`src/rtl/ex_mem_branch_reg_if.sv`:
```
// EX/MEM boundary bundle: execute-stage results in, memory-stage
// fields, branch redirect and taken count out.
interface ex_mem_branch_reg_if;
  logic        Stall;
  logic        ValidIn;
  logic [31:0] AR;
  logic        Zero;
  logic [31:0] RtData;
  logic [4:0]  WriteRegIn;
  logic        RegWriteIn;
  logic        MemReadIn;
  logic        MemWriteIn;
  logic        MemToRegIn;
  logic        BranchIn;
  logic        JumpIn;
  logic [1:0]  MemSizeIn;
  logic [31:0] BranchTargetIn;
  logic [31:0] JumpTargetIn;

  logic [31:0] AR_M;
  logic [31:0] WriteData_M;
  logic [4:0]  WriteReg_M;
  logic        RegWrite_M;
  logic        MemRead_M;
  logic        MemWrite_M;
  logic        MemToReg_M;
  logic [1:0]  MemSize_M;
  logic        PCSrc;
  logic [31:0] PCTarget_M;
  logic        Flush;
  logic [31:0] TakenCount;

  modport master (
    output Stall, ValidIn, AR, Zero, RtData,
    output WriteRegIn, RegWriteIn, MemReadIn,
    output MemWriteIn, MemToRegIn, BranchIn,
    output JumpIn, MemSizeIn,
    output BranchTargetIn, JumpTargetIn,
    input  AR_M, WriteData_M, WriteReg_M,
    input  RegWrite_M, MemRead_M, MemWrite_M,
    input  MemToReg_M, MemSize_M, PCSrc,
    input  PCTarget_M, Flush, TakenCount
  );

  modport slave (
    input  Stall, ValidIn, AR, Zero, RtData,
    input  WriteRegIn, RegWriteIn, MemReadIn,
    input  MemWriteIn, MemToRegIn, BranchIn,
    input  JumpIn, MemSizeIn,
    input  BranchTargetIn, JumpTargetIn,
    output AR_M, WriteData_M, WriteReg_M,
    output RegWrite_M, MemRead_M, MemWrite_M,
    output MemToReg_M, MemSize_M, PCSrc,
    output PCTarget_M, Flush, TakenCount
  );
endinterface

```
`src/rtl/ex_mem_branch_reg.sv`:
```
// EX/MEM pipeline register with memory-stage branch/jump resolution,
// redirect/flush generation and a saturating taken-transfer counter.
module ex_mem_branch_reg #(
  parameter logic [31:0] RESET_PC = 32'h0000_0000
) (
  input logic Clk,
  input logic Rst,
  ex_mem_branch_reg_if.slave bus
);

  typedef struct packed {
    logic        valid;
    logic        zero;
    logic        br;
    logic        jmp;
    logic        regw;
    logic        memr;
    logic        memw;
    logic        m2r;
    logic [1:0]  size;
    logic [4:0]  wr;
    logic [31:0] ar;
    logic [31:0] wd;
    logic [31:0] brtgt;
    logic [31:0] jtgt;
  } st_t;

  st_t         st_q, st_d, bub;
  logic [31:0] cnt_q, cnt_d;
  logic        taken;
  logic        v;

  assign taken = st_q.valid
               & ((st_q.br & st_q.zero) | st_q.jmp);
  assign v = bus.ValidIn;

  always_comb begin
    bub       = '0;
    bub.brtgt = RESET_PC;
    bub.jtgt  = RESET_PC;
  end

  // A taken transfer squashes the EX instruction even under Stall
  always_comb begin
    st_d  = st_q;
    cnt_d = cnt_q;
    if (taken) begin
      st_d = bub;
      if (cnt_q != '1) cnt_d = cnt_q + 32'd1;
    end else if (!bus.Stall) begin
      st_d.valid = v;
      st_d.zero  = bus.Zero;
      st_d.br    = bus.BranchIn & v;
      st_d.jmp   = bus.JumpIn & v;
      st_d.regw  = bus.RegWriteIn & v;
      st_d.memr  = bus.MemReadIn & v;
      st_d.memw  = bus.MemWriteIn & v;
      st_d.m2r   = bus.MemToRegIn & v;
      st_d.size  = bus.MemSizeIn;
      st_d.wr    = bus.WriteRegIn;
      st_d.ar    = bus.AR;
      st_d.wd    = bus.RtData;
      st_d.brtgt = bus.BranchTargetIn;
      st_d.jtgt  = bus.JumpTargetIn;
    end
  end

  always_ff @(posedge Clk) begin
    if (!Rst) begin
      st_q  <= bub;
      cnt_q <= '0;
    end else begin
      st_q  <= st_d;
      cnt_q <= cnt_d;
    end
  end

  assign bus.AR_M        = st_q.ar;
  assign bus.WriteData_M = st_q.wd;
  assign bus.WriteReg_M  = st_q.wr;
  assign bus.RegWrite_M  = st_q.regw;
  assign bus.MemRead_M   = st_q.memr;
  assign bus.MemWrite_M  = st_q.memw;
  assign bus.MemToReg_M  = st_q.m2r;
  assign bus.MemSize_M   = st_q.size;
  assign bus.PCSrc       = taken;
  assign bus.Flush       = taken;
  assign bus.TakenCount  = cnt_q;
  assign bus.PCTarget_M  = !taken    ? RESET_PC
                         : st_q.jmp ? st_q.jtgt
                         :            st_q.brtgt;

endmodule

```
`src/flat_wrapper.sv`:
```
// flat-port wrapper written by rule: the top's interface ports become plain ports
module ex_mem_branch_reg_flat 
#(
  parameter logic [31:0] RESET_PC = 32'h0000_0000
)
  (Clk, Rst, bus_Stall, bus_ValidIn, bus_AR, bus_Zero, bus_RtData, bus_WriteRegIn, bus_RegWriteIn, bus_MemReadIn, bus_MemWriteIn, bus_MemToRegIn, bus_BranchIn, bus_JumpIn, bus_MemSizeIn, bus_BranchTargetIn, bus_JumpTargetIn, bus_AR_M, bus_WriteData_M, bus_WriteReg_M, bus_RegWrite_M, bus_MemRead_M, bus_MemWrite_M, bus_MemToReg_M, bus_MemSize_M, bus_PCSrc, bus_PCTarget_M, bus_Flush, bus_TakenCount);
  ex_mem_branch_reg_if bus_i ();
  input logic Clk;
  input logic Rst;
  input wire logic [$bits(bus_i.Stall)-1:0] bus_Stall;
  input wire logic [$bits(bus_i.ValidIn)-1:0] bus_ValidIn;
  input wire logic [$bits(bus_i.AR)-1:0] bus_AR;
  input wire logic [$bits(bus_i.Zero)-1:0] bus_Zero;
  input wire logic [$bits(bus_i.RtData)-1:0] bus_RtData;
  input wire logic [$bits(bus_i.WriteRegIn)-1:0] bus_WriteRegIn;
  input wire logic [$bits(bus_i.RegWriteIn)-1:0] bus_RegWriteIn;
  input wire logic [$bits(bus_i.MemReadIn)-1:0] bus_MemReadIn;
  input wire logic [$bits(bus_i.MemWriteIn)-1:0] bus_MemWriteIn;
  input wire logic [$bits(bus_i.MemToRegIn)-1:0] bus_MemToRegIn;
  input wire logic [$bits(bus_i.BranchIn)-1:0] bus_BranchIn;
  input wire logic [$bits(bus_i.JumpIn)-1:0] bus_JumpIn;
  input wire logic [$bits(bus_i.MemSizeIn)-1:0] bus_MemSizeIn;
  input wire logic [$bits(bus_i.BranchTargetIn)-1:0] bus_BranchTargetIn;
  input wire logic [$bits(bus_i.JumpTargetIn)-1:0] bus_JumpTargetIn;
  output wire logic [$bits(bus_i.AR_M)-1:0] bus_AR_M;
  output wire logic [$bits(bus_i.WriteData_M)-1:0] bus_WriteData_M;
  output wire logic [$bits(bus_i.WriteReg_M)-1:0] bus_WriteReg_M;
  output wire logic [$bits(bus_i.RegWrite_M)-1:0] bus_RegWrite_M;
  output wire logic [$bits(bus_i.MemRead_M)-1:0] bus_MemRead_M;
  output wire logic [$bits(bus_i.MemWrite_M)-1:0] bus_MemWrite_M;
  output wire logic [$bits(bus_i.MemToReg_M)-1:0] bus_MemToReg_M;
  output wire logic [$bits(bus_i.MemSize_M)-1:0] bus_MemSize_M;
  output wire logic [$bits(bus_i.PCSrc)-1:0] bus_PCSrc;
  output wire logic [$bits(bus_i.PCTarget_M)-1:0] bus_PCTarget_M;
  output wire logic [$bits(bus_i.Flush)-1:0] bus_Flush;
  output wire logic [$bits(bus_i.TakenCount)-1:0] bus_TakenCount;
  assign bus_i.Stall = bus_Stall;
  assign bus_i.ValidIn = bus_ValidIn;
  assign bus_i.AR = bus_AR;
  assign bus_i.Zero = bus_Zero;
  assign bus_i.RtData = bus_RtData;
  assign bus_i.WriteRegIn = bus_WriteRegIn;
  assign bus_i.RegWriteIn = bus_RegWriteIn;
  assign bus_i.MemReadIn = bus_MemReadIn;
  assign bus_i.MemWriteIn = bus_MemWriteIn;
  assign bus_i.MemToRegIn = bus_MemToRegIn;
  assign bus_i.BranchIn = bus_BranchIn;
  assign bus_i.JumpIn = bus_JumpIn;
  assign bus_i.MemSizeIn = bus_MemSizeIn;
  assign bus_i.BranchTargetIn = bus_BranchTargetIn;
  assign bus_i.JumpTargetIn = bus_JumpTargetIn;
  assign bus_AR_M = bus_i.AR_M;
  assign bus_WriteData_M = bus_i.WriteData_M;
  assign bus_WriteReg_M = bus_i.WriteReg_M;
  assign bus_RegWrite_M = bus_i.RegWrite_M;
  assign bus_MemRead_M = bus_i.MemRead_M;
  assign bus_MemWrite_M = bus_i.MemWrite_M;
  assign bus_MemToReg_M = bus_i.MemToReg_M;
  assign bus_MemSize_M = bus_i.MemSize_M;
  assign bus_PCSrc = bus_i.PCSrc;
  assign bus_PCTarget_M = bus_i.PCTarget_M;
  assign bus_Flush = bus_i.Flush;
  assign bus_TakenCount = bus_i.TakenCount;
  ex_mem_branch_reg #(.RESET_PC(RESET_PC)) u_core (.Clk(Clk), .Rst(Rst), .bus(bus_i));
endmodule
```
`config.mk`:
```
export PLATFORM = asap7
export DESIGN_NAME = ex_mem_branch_reg_flat
export DESIGN_NICKNAME = d
export VERILOG_FILES = /design/src/rtl/ex_mem_branch_reg_if.sv /design/src/rtl/ex_mem_branch_reg.sv /design/src/flat_wrapper.sv
export SDC_FILE = /design/constraint.sdc
export NUM_CORES = 1
export LEC_CHECK = 0
export BUFFER_PORTS_ARGS = -buffer_cell BUFx4_ASAP7_75t_R
export CELL_PAD_IN_SITES_DETAIL_PLACEMENT = 0
export CELL_PAD_IN_SITES_GLOBAL_PLACEMENT = 1
export CORE_ASPECT_RATIO = 0.8
export CORE_MARGIN = 1
export CORE_UTILIZATION = 38
export CORNER = WC
export CTS_BUF_LIST = BUFx4_ASAP7_75t_R BUFx8_ASAP7_75t_R
export DETAILED_ROUTE_END_ITERATION = 8
export GPL_TIMING_DRIVEN = 0
export PLACE_DENSITY_LB_ADDON = 0.1
export SLEW_MARGIN = 20
export SYNTH_ARGS = -nofsm -noshare
export SYNTH_HDL_FRONTEND = slang
export SYNTH_SLANG_ARGS = --single-unit
```
`constraint.sdc`:
```
# times in ps, capacitances in fF
create_clock -name Clk -period 479 [get_ports Clk]
set_input_delay 71.85 -clock Clk [delete_from_list [all_inputs] [get_ports Clk]]
set_output_delay 71.85 -clock Clk [all_outputs]
set_load 3 [all_outputs]
```
==> results of run 1 <==
==> metrics by stage <==
| stage | hold slack (ps) | std cells |
|---|---|---|
| 2_1_floorplan | 80.90 | 1127 |
| 3_3_place_gp | 84.74 | 1534 |
| 3_5_place_dp | 86.99 | 1534 |
| 4_1_cts | 12.62 | 1587 |
| 5_1_grt | 5.607 | 1568 |
| 6_report | 17.49 | 1568 |
==> final cells by class <==
class | instances | area (sq um) | area share (%)
multi-input combinational | 489 | 51.22 | 29.61
sequential | 175 | 51.03 | 29.50
timing repair buffer | 321 | 34.20 | 19.78
buffer | 281 | 21.90 | 12.66
inverter | 148 | 6.517 | 3.768
tap | 122 | 3.558 | 2.057
clock buffer | 21 | 3.528 | 2.040
clock inverter | 11 | 1.006 | 0.5816
==> synth_stat cells, types with 2 or more instances <==
cell / n
NOR3x1: 4
NAND3x1: 2
AOI221x1: 3
OAI21x1: 5
AO21x1: 12
OR3x1: 13
AO22x1: 6
OR2x2: 110
OR5x1: 4
AND4x1: 3
OR2x4: 2
OR4x2: 3
INVx1: 148
BUFx2: 307
OA211x2: 177
OR4x1: 21
OR5x2: 2
NOR2x1: 10
BUFx3: 2
AOI211x1: 4
AND3x1: 15
NAND2x1: 73
BUFx6f: 4
DFFHQNx1: 175
AOI21x1: 3
AND2x2: 11
==> worst max-delay path, delay by kind of cell (launching register included) <==
family          cells  cell delay (ps)
buf+inv             4              106
compound gates      2               99
flops               1               83
simple gates        1               35
==> kinds of logic after synthesis <==
| group | Yosys count | synth area share, % |
|---|---|---|
| compound gates | 213 | 19.18 |
| xor+xnor | 1 | 0.1217 |
| buf+inv | 463 | 22.69 |
| flops | 175 | 38.72 |
| simple gates | 275 | 19.29 |
==> report_power, final <==
part | switching, W | leakage (nW) | internal [W] | total (W)
clock network | 0.000129 | 82.6 | 0.000121 | 0.000249
registers | 0.00000801 | 486 | 0.000361 | 0.000370
logic | 0.0000609 | 2120 | 0.000100 | 0.000163
==> registers in the layout, indices dropped and copies added (netlist names) <==
signal                  flops
u_core.bus.RegWrite_M       1
u_core.st_q                68
u_core.bus.MemWrite_M       1
u_core.bus.MemToReg_M       1
u_core.bus.WriteData_M     32
u_core.bus.WriteReg_M       5
u_core.bus.AR_M            32
u_core.bus.MemSize_M        2
u_core.bus.MemRead_M        1
u_core.bus.TakenCount      32
==> path summary, 6_finish.rpt <==
| kind | to | slack (ps) |
|---|---|---|
| min | u_core.bus.MemToReg_M$_SDFFE_PP0N_ | 17 |
| max reg2reg | u_core.bus.TakenCount[16]$_SDFFE_PN0P_ | 3 |
| min reg2reg | u_core.bus.TakenCount[31]$_SDFFE_PN0P_ | 86 |
| max | bus_PCTarget_M[1] | -45 |
==> routing by layer <==
metal	track usage, %	routed length [um]	part of all wire [%]
M2	21.29	1395	42
M3	15.49	1318	40
M4	5.480	366	11
M5	3.995	219	6.6
M6	0	0	0
M7	0	0	0
==> what timing repair did <==
| item | CTS | global route |
|---|---|---|
| setup buffers | 24 | 10 |
| pin swaps | 8 | 8 |
| resized for setup | 118 | 26 |
| gates cloned | 1 | 2 |
| endpoints found under the setup margin | 46 | 41 |
==> reports/metrics.yaml, run 1 <==
rr_startpoint: "u_core.bus.TakenCount[4]$_SDFFE_PN0P_"
die_h_um: 18.66
fmax_mhz: 1908
place_area_sq_um: 164.4
syn_area_per_cell_sq_um: 0.1170
drv_cap: 0
reg2reg_depth: 6
setup_slack_ps: -45.18
cts_root_buf: "BUFx4"
final_area_sq_um: 173.0
synth_cell_types: 34
dieArea_sq_um: 425.8
final.fill_count: 1921
synthTopCellsByArea: "DFFHQNx1 39%, BUFx2 17%, OA211x2 16%"
ant_nets: 0
path_clk_slew_ps: 31
vias: 9951
min_delay_path_depth: 3
async_reset_ff_share_pct: 0
violations: "setup timing"
worstSetupPathType: "register to output port"
synth-seq-cells: 175
avgViaCountPerCell: 6.346
cts_tree: "built"
final_core_util_pct: 50.51
drive_above_1_share_pct: 65.56
hpwl_um: 2522
dpl_worst_slack_ps: -40.28
yosysWarningCount: 1
yosys_most_used_dff: "DFFHQNx1"
yosys.area.top_type: "DFFHQNx1"
critPathArrivalTime_ps: 452
netlist_instances: 1127
globalplace.congestion: 0.5475
worst_ir_drop_vdd_mv: 1.920
core_sq_um: 342.4
path_cells: "OA21x2, OR2x6, INVx4, BUFx12f, BUFx6f, OA211x2, BUFx6f"
final_nets: 1579
hold_class: "input port to register"
rsz0062_at_grt: "true"
finClkSkew_ps: 9.371
outcome: "complete, but fails checks"
start_util_pct: 38.49
globalRouteTotalUtil_pct: 9.295
setup_violations: 34
timing.final.crit_share_pct: 109.4
final_common_cell: "BUFx2"
leakage_nw: 2689
wirelength_um: 3300
grt_pass1_wl_um: 4947
clock_latency_ps: 121
clock-sinks: 175
die_w_um: 22.82
drtIter0Drc: 142
most-common-layout-cells: "291 x BUFx2, 253 x BUFx4, 177 x OA211x2"
crit_path_frequent_cell: "BUFx6f"
crit_required_ps: 407
finalPower_w: 0.0007821
powerDensity_nw_per_um2: 4522
hp-start: "bus_MemToRegIn"
min_period_ps: 524.2
worst_pin_slew_ps: 149.4
cts_buffers: 17
synth_top_area_share_pct: 38.72
crit_path_end_kind: "output port"
firstDrtPassIters: 4
synth_nets: 1273
overflow: 0
ys_seq_area_share_pct: 38.72
crit_fanout: 8
netlist_area_sq_um: 131.8
area_growth_pct: 31.23
htreeDepth: 4
grt_max_degree: 17
slowest_delay_ps: 83
drv_slew: 0
cp-startpoint: "u_core.st_q[141]$_SDFFE_PP0N_"
hold_viol: 0
wire_per_inst_um: 2.105
num_rows: 61
portBuffers: 285
grt_pass1_vias: 9423
route.detailed.drc: 0
cts_hold_buffers: 0
tns_ps: -1354
cp-start-kind: "register"
clockBufferDepth: 2
num_io_pins: 287
slew_headroom_pct: 53.33
antenna_cells: 0
slowest_stage: "DFFHQNx1"
No activity file was read; power rests on OpenSTA's default activity.
==> inputs of run 2 (changes only) <==
--- a/config.mk
+++ b/config.mk
@@ -6,11 +6,11 @@
 export NUM_CORES = 1
 export LEC_CHECK = 0
 export BUFFER_PORTS_ARGS = -buffer_cell BUFx4_ASAP7_75t_R
-export CELL_PAD_IN_SITES_DETAIL_PLACEMENT = 0
-export CELL_PAD_IN_SITES_GLOBAL_PLACEMENT = 1
+export CELL_PAD_IN_SITES_DETAIL_PLACEMENT = 1
+export CELL_PAD_IN_SITES_GLOBAL_PLACEMENT = 2
 export CORE_ASPECT_RATIO = 0.8
 export CORE_MARGIN = 1
-export CORE_UTILIZATION = 38
+export CORE_UTILIZATION = 30
 export CORNER = WC
 export CTS_BUF_LIST = BUFx4_ASAP7_75t_R BUFx8_ASAP7_75t_R
 export DETAILED_ROUTE_END_ITERATION = 8
==> reports/metrics.yaml, run 2 (synthesized netlist as in run 1, its figures left out) <==
start_util_pct: 30.26  # -8.2 points
final_nets: 1590  # +0.70%
slew_headroom_pct: 51.39  # -1.9 points
power_frac_seq_pct: 47.0  # -0.3 points
grt_pass1_vias: 10028  # +6.4%
crit_path_end_kind: "output port"
wire_per_inst_um: 2.295  # +9.1%
die_h_um: 20.75  # +11%
instances_no_fill: 1595  # +1.7%
htreeDepth: 4  # unchanged
finClkSkew_ps: 6.582  # -2.789 ps
net-switching-power_w: 0.0001901  # -3.9%
crit_required_ps: 407  # about the same
drv_slew: 0  # unchanged
drtIter0Drc: 218  # +54%
dp_cells: 1550  # +1.0%
route.detailed.drc: 0  # unchanged
cts_tree: "built"
p_clk_share_pct: 32.2  # +0.3 points
setup_slack_ps: -41.51  # +3.665 ps
largest_reg_flops: 68  # unchanged
most-common-layout-cells: "303 x BUFx2, 256 x BUFx4, 177 x OA211x2"
globalplace.congestion: 0.5528  # +0.97%
core_sq_um: 435.6  # +27%
grt_max_degree: 17  # unchanged
worst_pin_slew_ps: 155.6  # +6.193 ps
wirelength_um: 3661  # +11%
hpwl_um: 2784  # +10%
antenna_cells: 0  # unchanged
rsz0062_at_grt: "true"
hold_viol: 0  # unchanged
area_growth_pct: 32.05
path_clk_slew_ps: 27  # -3 ps
final_area_sq_um: 174.0  # +0.62%
outcome: "complete, but fails checks"
p_comb_share_pct: 20.8  # about the same
grt_pass1_wl_um: 5417  # +9.5%
place_area_sq_um: 164.9  # +0.28%
num_rows: 69  # +13%
holdWs_ps: 44.83  # +27.35 ps
clock-sinks: 175  # unchanged
final.fill_count: 2801  # +46%
worst_ir_drop_vdd_mv: 2.039  # +6.2%
avgViaCountPerCell: 6.338  # -0.13%
dieArea_sq_um: 527.7  # +24%
setup_violations: 34  # unchanged
ant_nets: 0  # unchanged
sw_frac_of_total_pct: 24.15  # -1.1 points
final_common_cell: "BUFx2"
cts_root_buf: "BUFx8"
num_io_pins: 287  # unchanged
portBuffers: 285  # unchanged
cts_buffers: 17  # unchanged
clockBufferDepth: 2  # unchanged
fmax_mhz: 1921  # +0.70%
reg2reg_depth: 6  # unchanged
leakage_nw: 2702  # +0.49%
overflow: 0  # unchanged
clock_latency_ps: 96  # -25 ps
top_register: "u_core.st_q"
vias: 10109  # +1.6%
min_delay_path_depth: 3  # unchanged
drive_above_1_share_pct: 65.82  # +0.26 points
timing.final.crit_share_pct: 108.7  # -0.77 points
firstDrtPassIters: 4  # unchanged
powerDensity_nw_per_um2: 4523  # about the same
die_w_um: 25.43  # +11%
p_int_w: 0.0005944  # +2.2%
worstSetupPathType: "register to output port"
min_period_ps: 520.5  # -3.665 ps
globalRouteTotalUtil_pct: 8.360  # -0.93 points
critPathArrivalTime_ps: 449  # -4 ps
cp-start-kind: "register"
hold_class: "input port to register"
drv_cap: 0  # unchanged
crit_fanout: 7  # -1
violations: "setup timing"
run 2: final timing paths:
| kind | slack (ps) | from | to |
|---|---|---|---|
| max | -42 | u_core.st_q[141]$_SDFFE_PP0N_ | bus_PCTarget_M[28] |
| min | 45 | bus_MemReadIn | u_core.bus.MemRead_M$_SDFFE_PP0N_ |
| max reg2reg | 4 | u_core.bus.TakenCount[0]$_SDFFE_PN0P_ | u_core.bus.TakenCount[26]$_SDFFE_PN0P_ |
| min reg2reg | 84 | u_core.bus.TakenCount[31]$_SDFFE_PN0P_ | u_core.bus.TakenCount[31]$_SDFFE_PN0P_ |
run 2: worst max-delay path, stage by stage, from the launching register on:
cell and delay [ps]:
DFFHQNx1 85, OA21x2 42, OR2x6 34, INVx4 12, BUFx12f 28, BUFx12f 31, BUFx6f 25, OA211x2 56
BUFx6f 31
run 2: stage by stage:
stage | worst slack, ps | power [W] | util [%] | setup TNS, ps
global placement | -43.98 | 0.0005435 | 37.86 | -1320
detailed placement | -43.75 | 0.0005437 | 37.86 | -1329
floorplan | 8.524 | 0.0004862 | - | 0
global route | -64.14 | 0.0008138 | 39.95 | -1552
finish | -41.51 | 0.0007872 | 39.95 | -812.6
CTS | -66.50 | 0.0007949 | 39.56 | -1940
run 2: per-layer routing:
layer,up-vias,share of wire [%],routed length (um),global-route usage [%]
M4,199,9.8,358,4.784
M7,-,0,0,0
M2,5322,43,1576,19.08
M5,0,5.7,207,3.210
M1,4080,-,-,-
M3,508,41,1518,14.35
M6,0,0,0,0
run 2: layout make-up:
type | count | area (sq um) | share of cell area, %
Clock buffer | 26 | 4.184 | 2.404
Buffer | 281 | 21.94 | 12.61
Timing Repair Buffer | 332 | 34.86 | 20.03
Inverter | 148 | 6.517 | 3.745
Multi-Input combinational cell | 489 | 51.10 | 29.36
Sequential cell | 175 | 51.03 | 29.32
Tap cell | 138 | 4.024 | 2.312
Clock inverter | 6 | 0.3791 | 0.2178
run 2: repair_timing:
item / 4_1_cts / 5_1_grt
hold endpoints to repair: 0 / 0
gates cloned: 0 / 2
endpoints found under the setup margin: 47 / 46
gates resized for setup: 34 / 89
setup buffers: 31 / 16
hold buffers: 0 / 0
pin swaps: 9 / 14
run 2: power by group through the flow:
stage               Clock (W)  Combinational, W  Sequential (W)
floorplan                   0          0.000106        0.000380
global placement            0          0.000162        0.000381
detailed placement          0          0.000162        0.000381
CTS                  0.000260          0.000165        0.000370
global route         0.000270          0.000173        0.000371
finish               0.000253          0.000164        0.000370
==> inputs of run 3 (changes only) <==
--- a/config.mk
+++ b/config.mk
@@ -10,7 +10,7 @@
 export CELL_PAD_IN_SITES_GLOBAL_PLACEMENT = 2
 export CORE_ASPECT_RATIO = 0.8
 export CORE_MARGIN = 1
-export CORE_UTILIZATION = 30
+export CORE_UTILIZATION = 33
 export CORNER = WC
 export CTS_BUF_LIST = BUFx4_ASAP7_75t_R BUFx8_ASAP7_75t_R
 export DETAILED_ROUTE_END_ITERATION = 8
==> constraint.sdc (replaced) <==
# times in ps, capacitances in fF
create_clock -name Clk -period 485 [get_ports Clk]
set_input_delay 72.75 -clock Clk [delete_from_list [all_inputs] [get_ports Clk]]
set_output_delay 72.75 -clock Clk [all_outputs]
set_load 3 [all_outputs]
==> reports/metrics.yaml, run 3 (synthesized netlist as in run 1, its figures left out) <==
leakage_nw: 2669  # -1.2%
worst_pin_slew_ps: 159.8  # +4.240 ps
worstSetupPathType: "register to output port"
drv_cap: 0  # unchanged
setup_violations: 33  # -2.9%
most-common-layout-cells: "293 x BUFx2, 253 x BUFx4, 177 x OA211x2"
wire_per_inst_um: 2.268  # -1.2%
min_period_ps: 501.3
cts_tree: "built"
final_nets: 1580  # -0.63%
drive_above_1_share_pct: 65.72  # -0.098 points
grt_max_degree: 17  # unchanged
cp-start-kind: "register"
route.detailed.drc: 0  # unchanged
cts_root_buf: "BUFx8"
wirelength_um: 3576  # -2.3%
clockBufferDepth: 2  # unchanged
firstDrtPassIters: 4  # unchanged
crit_path_end_kind: "output port"
cts_hold_buffers: 0  # unchanged
drv_slew: 0  # unchanged
holdWs_ps: 46.07  # +1.234 ps
die_h_um: 19.88  # -4.2%
tns_ps: -386.2  # +426.4 ps
worst_ir_drop_vdd_mv: 1.754  # -14%
portBuffers: 285  # unchanged
largest_reg_flops: 68  # unchanged
top_register: "u_core.st_q"
outcome: "complete, but fails checks"
globalplace.congestion: 0.5597  # +1.2%
rsz0062_at_grt: "true"
violations: "setup timing"
core_sq_um: 391.4  # -10%
clock_latency_ps: 97  # about the same
reg2reg_slack_ps: 3  # about the same
grt_pass1_wl_um: 5301  # -2.1%
htreeDepth: 4  # unchanged
powerDensity_nw_per_um2: 4478  # -1.0%
overflow: 0  # unchanged
crit_required_ps: 412  # +5 ps
clock-sinks: 175  # unchanged
timing.final.crit_share_pct: 103.4
hpwl_um: 2746  # -1.4%
drtIter0Drc: 215  # -1.4%
die_w_um: 24.34  # -4.3%
hold_viol: 0  # unchanged
vias: 10115  # +0.059%
globalRouteTotalUtil_pct: 8.990  # +0.63 points
fmax_mhz: 1995
ant_nets: 0  # unchanged
crit_fanout: 8  # +1
avgViaCountPerCell: 6.414  # +1.2%
cts_buffers: 17  # unchanged
finClkSkew_ps: 7.773  # +1.191 ps
area_growth_pct: 31.04
setup_slack_ps: -16.28  # +25.23 ps
critPathArrivalTime_ps: 429  # -20 ps
dpl_worst_slack_ps: -42.26  # +1.486 ps
finalPower_w: 0.0007734  # -1.8%
num_io_pins: 287  # unchanged
num_rows: 65  # -5.8%
hold_class: "input port to register"
dieArea_sq_um: 483.8  # -8.3%
grt_pass1_vias: 9808  # -2.2%
final_common_cell: "BUFx2"
path_clk_slew_ps: 28  # about the same
slew_headroom_pct: 50.06  # -1.3 points
start_util_pct: 33.67  # +3.4 points
antenna_cells: 0  # unchanged
==> run 3: cell count changes in the layout (fill, tap and decap cells not counted) <==
cell,change
BUFx2,-10
INVx3,+1
BUFx3,+3
AND4x2,+2
INVx5,+1
BUFx6f,-3
INVx4,+2
BUFx4,-3
AND4x1,-2
BUFx12f,-1
==> run 3: cell type report <==
class | count | area (sq um)
Timing Repair Buffer | 320 | 33.69
Fill cell | 2612 | 218.7
Tap cell | 130 | 3.791
Multi-Input combinational cell | 489 | 51.13
Clock inverter | 10 | 0.7290
Inverter | 148 | 6.517
Buffer | 283 | 22.05
Sequential cell | 175 | 51.03
Clock buffer | 22 | 3.776
==> run 3: through the flow <==
step / utilization (%) / cells / area (sq um)
final: 44.13 / 1577 / 172.7
after floorplan: - / 1127 / 131.8
after detailed placement: 42.07 / 1542 / 164.7
after global placement: 42.07 / 1542 / 164.7
after CTS: 43.81 / 1561 / 171.5
after global routing: 44.13 / 1577 / 172.7
==> run 3: what timing repair did <==
action / 4_1_cts / 5_1_grt
endpoints found under the setup margin: 43 / 44
pin swaps: 6 / 7
gates resized for setup: 108 / 3
cloned: 3 / 0
setup buffers: 16 / 16
==> run 3: final timing paths <==
kind	startpoint	to	cells past startpoint
worst min-delay path	bus_JumpIn	u_core.st_q[139]$_SDFFE_PP0N_	3
worst max register to register	u_core.bus.TakenCount[3]$_SDFFE_PN0P_	u_core.bus.TakenCount[26]$_SDFFE_PN0P_	6
worst min register to register	u_core.bus.TakenCount[31]$_SDFFE_PN0P_	u_core.bus.TakenCount[31]$_SDFFE_PN0P_	1
worst max-delay path	u_core.st_q[141]$_SDFFE_PP0N_	bus_PCTarget_M[29]	7
==> run 3: power by group <==
part           internal (W)  total, W  switching (W)
Sequential         0.000357  0.000365     0.00000797
Combinational     0.0000985  0.000161      0.0000608
Clock              0.000123  0.000247       0.000123
Total              0.000579  0.000773       0.000192
==> run 3: critical path, stage by stage (launching register included) <==
cell and delay (ps):
DFFHQNx1 82, OA21x2 42, OR2x6 36, INVx4 13, BUFx12f 29, BUFx12f 32, OA211x2 58, BUFx6f 32
==> run 3: routing by layer <==
metal  up-vias  track usage [%]  routed length (um)
M3         516            15.45                1478
M6           0                0                   0
M2        5338            20.31                1485
M1        4060                -                   -
M4         201            5.256                 382
M7           -                0                   0
M5           0            3.507                 229
